File: src/rtl/uart_pkg.sv
// Shared UART definitions: receiver/transmitter state encoding and default frame timing.
package uart_pkg;

  typedef enum logic [1:0] {
    IDLE  = 2'b00,
    START = 2'b01,
    DATA  = 2'b10,
    STOP  = 2'b11
  } uart_state_t;

  localparam int DEF_DBIT    = 8;
  localparam int DEF_OVS     = 16;
  localparam int DEF_SB_TICK = 16;

endpackage

File: src/rtl/uart_receiver.sv
// 8N1 UART receiver with OVS-times oversampling: samples each bit at its midpoint
// and presents the assembled byte with a one-clock done strobe.
module uart_receiver
  import uart_pkg::*;
#(
  parameter int DBIT    = DEF_DBIT,
  parameter int SB_TICK = DEF_SB_TICK,
  parameter int OVS     = DEF_OVS
) (
  input  logic            clk,
  input  logic            reset,
  input  logic            reciever,
  input  logic            s_tick,
  output logic            r_done_tick,
  output logic [DBIT-1:0] data_out
);

  localparam int S_MAX = (OVS > SB_TICK) ? OVS : SB_TICK;
  localparam int S_W   = $clog2(S_MAX);
  localparam int N_W   = (DBIT > 1) ? $clog2(DBIT) : 1;

  uart_state_t     state, state_n;
  logic [S_W-1:0]  s, s_n;
  logic [N_W-1:0]  n, n_n;
  logic [DBIT-1:0] b, b_n;
  logic [DBIT-1:0] data_n;
  logic            done_n;
  logic            rx_p0, rx_p1;
  logic            rx;

  // Stage p0/p1: two-flop synchroniser; reset to the idle-high line level
  always_ff @(posedge clk or negedge reset) begin
    if (!reset) begin
      rx_p0 <= 1'b1;
      rx_p1 <= 1'b1;
    end else begin
      rx_p0 <= reciever;
      rx_p1 <= rx_p0;
    end
  end

  assign rx = rx_p1;

  always_ff @(posedge clk or negedge reset) begin
    if (!reset) begin
      state       <= IDLE;
      s           <= '0;
      n           <= '0;
      b           <= '0;
      data_out    <= '0;
      r_done_tick <= 1'b0;
    end else begin
      state       <= state_n;
      s           <= s_n;
      n           <= n_n;
      b           <= b_n;
      data_out    <= data_n;
      r_done_tick <= done_n;
    end
  end

  always_comb begin
    state_n = state;
    s_n     = s;
    n_n     = n;
    b_n     = b;
    data_n  = data_out;
    done_n  = 1'b0;
    case (state)
      IDLE: begin
        if (!rx) begin
          state_n = START;
          s_n     = '0;
        end
      end
      START: begin
        if (s_tick) begin
          // Half a bit in: confirm the start bit is still low, else treat as a glitch
          if (s == S_W'(OVS / 2 - 1)) begin
            if (!rx) begin
              state_n = DATA;
              s_n     = '0;
              n_n     = '0;
            end else begin
              state_n = IDLE;
            end
          end else begin
            s_n = s + S_W'(1);
          end
        end
      end
      DATA: begin
        if (s_tick) begin
          if (s == S_W'(OVS - 1)) begin
            b_n = {rx, b[DBIT-1:1]};
            s_n = '0;
            if (n == N_W'(DBIT - 1)) state_n = STOP;
            else                     n_n     = n + N_W'(1);
          end else begin
            s_n = s + S_W'(1);
          end
        end
      end
      STOP: begin
        if (s_tick) begin
          // Stop level is deliberately not checked; the byte is delivered regardless
          if (s == S_W'(SB_TICK - 1)) begin
            data_n  = b;
            done_n  = 1'b1;
            state_n = IDLE;
          end else begin
            s_n = s + S_W'(1);
          end
        end
      end
      default: state_n = IDLE;
    endcase
  end

endmodule

File: config.mk
export PLATFORM = asap7
export DESIGN_NAME = uart_receiver
export DESIGN_NICKNAME = d
export VERILOG_FILES = /design/src/rtl/uart_pkg.sv /design/src/rtl/uart_receiver.sv
export SDC_FILE = /design/constraint.sdc
export NUM_CORES = 1
export LEC_CHECK = 0
export BUFFER_PORTS_ARGS = -buffer_cell BUFx4_ASAP7_75t_R
export CORE_UTILIZATION = 40
export CORNER = BC
export DETAILED_ROUTE_END_ITERATION = 8
export HOLD_SLACK_MARGIN = 3.0
export PLACE_DENSITY_LB_ADDON = 0.2
export RECOVER_POWER = 25
export SYNTH_ARGS = -nofsm -noshare
export SYNTH_HDL_FRONTEND = slang
export SYNTH_SLANG_ARGS = --single-unit
File: constraint.sdc
# times in ps, capacitances in fF
create_clock -name clk -period 170 [get_ports clk]
set_input_delay 0 -clock clk [delete_from_list [all_inputs] [get_ports clk]]
set_output_delay 0 -clock clk [all_outputs]
set_load 1 [all_outputs]
==> flow_summary.toml, run 1 <==
[outcome]
status = "finished with violations"
violations = "negative setup slack"

[clock_tree]
cts.sinks = 28
numCtsBuffers = 3
htree_levels = 1
clockBufferDepth = 2
clk_pin_slew_ps = 37
cts_tree = "done"
clock-root-buffer = "BUFx2"
clk_latency_ps = 40

[power_and_ir_drop]
leakagePower_nw = 14.2
powerDensity_mw_per_mm2 = 37200
power_switching_uw = 367
swShare = 0.359
power_mw = 1.02
clkPwrFrac = 0.103
internal_power_uw = 656
peakVddDrop_mv = 6.03
seqPwrFrac = 0.383
p_comb_frac = 0.514

[die]
pin_count = 13
die_h_um = 9.25
dieArea_um2 = 85.6
initial_core_util = 0.418
core_um2 = 50.4
die_w_um = 9.25
fp-row-count = 26

[yosys]
synth_adder_area_share = 0
synth_simple_gate_area_frac = 0.194
syn_area_um2 = 21.1
ys_warn_count = 1
synth_compound_area_frac = 0.190
synth.avg_cell_area_um2 = 0.144
synthXorXnorAreaFrac = 0.00762
ys_seq_elements = 28
synth_flop_cell = "DFFASRHQNx1"
syn_inst = 146
ys_seq_area_frac = 0.504
async_reset_ff_frac = 1.00
synth_comb_area_leader = "simple AND/OR/NAND/NOR gates"
ys_types = 30

[layout]
diodes = 0
area_growth_pct = 30.4
final_layout_size_suffix_gt1_frac = 0.364
fin_cells = 261
fin_area_um2 = 27.5
multi_input_area_um2 = 8.66
regArea_um2 = 10.6
fillers = 279
nets = 214

[detailed_routing]
detail-route-antenna-nets = 0
finalWirelength_um = 356
drc = 0
drt_pre_antenna_iters = 4
first_iter_violations = 30
viasPerCell = 5.66
wl_m2_um = 137
dr_total_vias = 1478
m3_length_um = 187
wl_m4_um = 22
wl_per_cell_um = 1.36

[worst_setup_path]
worst-path-buf-inv = 2
critPathMaxStageDelay_ps = 50
arrival_ps = 204
worstPathCellList = "BUFx3 > NOR3x1 > AND5x2 > BUFx3 > OA21x2"
end_kind = "register"
path_delay_family = "simple AND/OR/NAND/NOR gates"
path_common_cell = "BUFx3"
worst-path-max-fanout = 6
slowest_stage = "DFFASRHQNx1"
worstPathRequired_ps = 197
critPathLaunchType = "register"
crit_type = "reg -> reg"

[timing]
timing.final.ws_setup_ps = -6.45
post-route-period-util = 1.04
setup_viol = 19
slew_violations = 0
clock_skew_ps = 5.19
grt_setup_unrepaired = "true"
hold_viol_final = 0
period_needed_ps = 176
hold_ws_ps = 7.19
clock.fmax_mhz = 5670
slew_headroom = 0.700
worst_slew_pin_slew_ps = 96.1

[placed_design]
routabilityCongestion = 0.523
dp_hpwl_um = 236
placed_area_um2 = 25.4
dp.cells = 242
dp_slack_ps = -8.68
port_buffers = 12

[min_path]
hold_class = "in -> async"

[job]
maxCapViolations = 0

[global_route]
grt_pass1_vias = 1350
grt_max_degree = 29
grtUsageTotal = 0.0534
overflow = 0
grt_pass1_wl_um = 608
[cells in the mapped netlist, types with 2 or more instances]
| cell type | instances | area share |
|---|---|---|
| AND2x2 | 4 | 0.017 |
| AND3x1 | 3 | 0.012 |
| AND4x1 | 2 | 0.0097 |
| AND5x1 | 2 | 0.011 |
| AO21x1 | 8 | 0.033 |
| AO221x1 | 4 | 0.028 |
| AOI21x1 | 2 | 0.011 |
| BUFx2 | 4 | 0.014 |
| BUFx3 | 2 | 0.0083 |
| DFFASRHQNx1 | 28 | 0.50 |
| INVx1 | 29 | 0.060 |
| NAND2x1 | 17 | 0.071 |
| NOR2x1 | 3 | 0.012 |
| OA211x2 | 2 | 0.011 |
| OA21x2 | 16 | 0.078 |
| OAI21x1 | 2 | 0.011 |
| OR3x1 | 2 | 0.0083 |
| OR3x4 | 2 | 0.012 |
| OR5x1 | 3 | 0.017 |
[metal layers]
layer	vias to the layer above	part of all wire	global-route usage
M1	577	-	-
M2	818	0.38	0.122
M3	71	0.53	0.110
M4	12	0.062	0.0123
M5	0	0.025	0.0153
M6	0	0	0
M7	-	0	0
[cells by family (layout without fill, tap and decap cells)]
| logic type | after synthesis | in the layout |
|---|---|---|
| and+or+nand+nor | 42 | 42 |
| AOI/OAI and AO/OA | 37 | 37 |
| buffers and inverters | 37 | 73 |
| DFF | 28 | 28 |
| other | 1 | 28 |
| xor gates and xnor gates | 1 | 1 |
[worst register-to-register path: cells and delay by family (launching register included)]
family / cells / stage delay (ps)
AO/OA/AOI/OAI: 1 / 17
AND/OR/NAND/NOR: 2 / 56
flip-flops: 1 / 50
buffers and inverters: 2 / 42
[final timing paths]
path                       startpoint  endpoint  slack (ps)  cells after the start
max                              s[1]      b[5]          -6                      5
min                             reset      n[2]           7                      4
max reg2reg                      s[1]      b[5]          -6                      5
min reg2reg                     rx_p0        rx          29                      1
max in group asynchronous       reset        rx         116                      4
min in group clk             reciever     rx_p0           9                      5
[placed cells by master (no fill, tap or decap), types with 3 or more instances in the layout]
| cell | n |
|---|---|
| BUFx4 | 12 |
| BUFx3 | 12 |
| BUFx6f | 6 |
| AND2x2 | 4 |
| AND3x1 | 3 |
| TIEHIx1 | 28 |
| AO21x1 | 8 |
| OR5x1 | 3 |
| AO221x1 | 4 |
| DFFASRHQNx1 | 28 |
| NAND2x2 | 5 |
| OA21x2 | 16 |
| NOR2x1 | 3 |
| BUFx2 | 13 |
| INVx1 | 29 |
| NAND2x1 | 13 |
[state kept, by name, indices dropped and copies added, names as in the netlist]
signal       flops
n                3
state            2
r_done_tick      1
b                8
s                4
rx_p0            1
rx               1
data_out         8
[timing repair]
action	in CTS	in global routing
pin swaps	9	10
hold buffers	10	0
hold endpoints to repair	35	0
cloned	2	0
endpoints found under the setup margin	21	21
resized for setup	9	3
setup buffers	2	1
[through the flow]
| step | setup TNS, ps | utilization |
|---|---|---|
| 2_1_floorplan | -28.0 | - |
| 3_3_place_gp | -68.2 | 0.504 |
| 3_5_place_dp | -83.4 | 0.504 |
| 4_1_cts | -95.0 | 0.539 |
| 5_1_grt | -156 | 0.545 |
| 6_report | -72.7 | 0.545 |
[power groups by stage]
stage	combinational [mW]	clock (mW)	sequential, mW
floorplan	0.314	0	0.392
global placement	0.469	0	0.392
detailed placement	0.474	0	0.393
CTS	0.510	0.110	0.388
global route	0.548	0.115	0.397
finish	0.526	0.105	0.391
[layout make-up]
type | count | area share
clock buffers | 3 | 0.00797
inverters | 29 | 0.0462
repair buffers | 40 | 0.141
tie cells | 28 | 0.0446
flip-flops and latches | 28 | 0.387
clock inverters | 1 | 0.00266
multi-input cells | 80 | 0.315
well taps | 52 | 0.0552
Note: power is estimated with default switching activity, not from simulation.
==> inputs of run 2 (changes only) <==
CELL_PAD_IN_SITES_DETAIL_PLACEMENT = 1   (was unset)
CELL_PAD_IN_SITES_GLOBAL_PLACEMENT = 1   (was unset)
GPL_ROUTABILITY_DRIVEN = 0   (was unset)
==> run 2 against run 1 <==
The flow still finishes with violations (negative setup slack); final cell count is 0.38% higher; combinational power is 8.0% higher; routed wire length is 9.8% higher; highest routed layer unchanged; clock power hardly changed.
==> flow_summary.toml, run 2 (synthesized netlist as in run 1, its figures left out) <==
[power_and_ir_drop]
leakagePower_nw = 14.5
powerDensity_mw_per_mm2 = 38200
peakVddDrop_mv = 6.50

[detailed_routing]
drt_pre_antenna_iters = 2
dr_total_vias = 1490
detail-route-antenna-nets = 0
drc = 0
first_iter_violations = 27
finalWirelength_um = 391
viasPerCell = 5.69
wl_per_cell_um = 1.49

[clock_tree]
clockBufferDepth = 2
clk_pin_slew_ps = 37
cts_tree = "done"
cts.sinks = 28
clock-root-buffer = "BUFx2"
numCtsBuffers = 3
htree_levels = 1
clk_latency_ps = 40

[layout]
largestRegisters = "b (8), data_out (8), s (4)"
final_layout_size_suffix_gt1_frac = 0.357
final_cell_mix = "INVx1, DFFASRHQNx1, TIEHIx1"
final_common_cell = "INVx1"
nets = 215
fin_cells = 262
diodes = 0
area_growth_pct = 32.0

[die]
dieArea_um2 = 85.6
die_h_um = 9.25
pin_count = 13
core_um2 = 50.4
initial_core_util = 0.418
die_w_um = 9.25
fp-row-count = 26

[timing]
setup_viol = 17
grt_setup_unrepaired = "true"
hold_viol_final = 0
hold_ws_ps = 7.60
slew_violations = 0
timing.final.ws_setup_ps = -5.76
clock.fmax_mhz = 5690
worst_slew_pin_slew_ps = 93.6
slew_headroom = 0.708
clock_skew_ps = 4.76
period_needed_ps = 176
post-route-period-util = 1.03

[outcome]
status = "finished with violations"
violations = "negative setup slack"

[global_route]
m2_usage = 0.127
grt_busiest_layer = "M2"
grt_util_m3 = 0.118
grt_pass1_vias = 1403
grtUsageTotal = 0.0564
use_m4 = 0.0127
grt_max_degree = 29
grt_pass1_wl_um = 630
overflow = 0

[worst_setup_path]
arrival_ps = 202
r2r_end = "data_out[4]"
crit_type = "reg -> reg"
r2r_cells = 5
worstPathRequired_ps = 197
end_kind = "register"
worst-path-max-fanout = 16
worst_r2r_startpoint = "state[1]"
critPathLaunchType = "register"
r2r_slack_ps = -6

[placed_design]
port_buffers = 12
dp.cells = 240
dp_hpwl_um = 263

[job]
maxCapViolations = 0

[min_path]
hold_class = "in -> async"
==> run 2: worst max path at each step <==
| stage | cells past startpoint | to | from |
|---|---|---|---|
| after floorplan | 6 | data_out[5] | s[0] |
| after global placement | 5 | state[0] | s[0] |
| after detailed placement | 6 | n[1] | s[1] |
| after CTS | 5 | state[0] | s[0] |
| after global routing | 5 | data_out[4] | state[1] |
| final | 5 | data_out[4] | state[1] |
==> run 2: layout make-up <==
cell class                      count  area, um2
Fill cell                         360       22.6
Sequential cell                    28       10.6
Multi-Input combinational cell     80       8.62
Timing Repair Buffer               41       4.26
Tap cell                           52       1.52
Inverter                           29       1.27
Tie cell                           28       1.22
Clock buffer                        3      0.219
Clock inverter                      1     0.0729
==> run 2: power breakdown <==
group	switching, mW	total, mW	internal [mW]
Sequential	0.0683	0.388	0.319
Combinational	0.237	0.568	0.331
Clock	0.0787	0.107	0.0280
Total	0.384	1.06	0.678
==> run 2: worst max-delay path: stages (launching register included) <==
cell and delay [ps]:
DFFASRHQNx1 56, BUFx3 19, OR5x1 34, BUFx6f 20
NAND2x1 13, OA21x2 17
==> run 2: routing by layer <==
layer / wire length, um / up-vias
M1: - / 578
M7: 0 / -
M5: 7 / 0
M2: 149 / 845
M6: 0 / 0
M4: 22 / 7
M3: 211 / 60
==> run 2: what timing repair did <==
action,CTS,global route
hold buffers,9,1
endpoints found under the hold margin,35,1
pin swaps,5,9
setup buffers,5,2
gates resized for setup,2,9
gates cloned,1,0
setup endpoints to repair,17,22
==> run 2: stage by stage <==
| step | worst slack, ps | power (mW) | instance area [um2] | TNS, ps | util |
|---|---|---|---|---|---|
| detailed placement | 1.39 | 0.870 | 25.3 | 0 | 0.502 |
| floorplan | -13.4 | 0.706 | 22.5 | -28.0 | - |
| global route | -9.91 | 1.10 | 27.8 | -122 | 0.551 |
| finish | -5.76 | 1.06 | 27.8 | -48.4 | 0.551 |
| CTS | -2.16 | 1.01 | 26.9 | -11.8 | 0.534 |
| global placement | 3.06 | 0.858 | 25.3 | 0 | 0.502 |
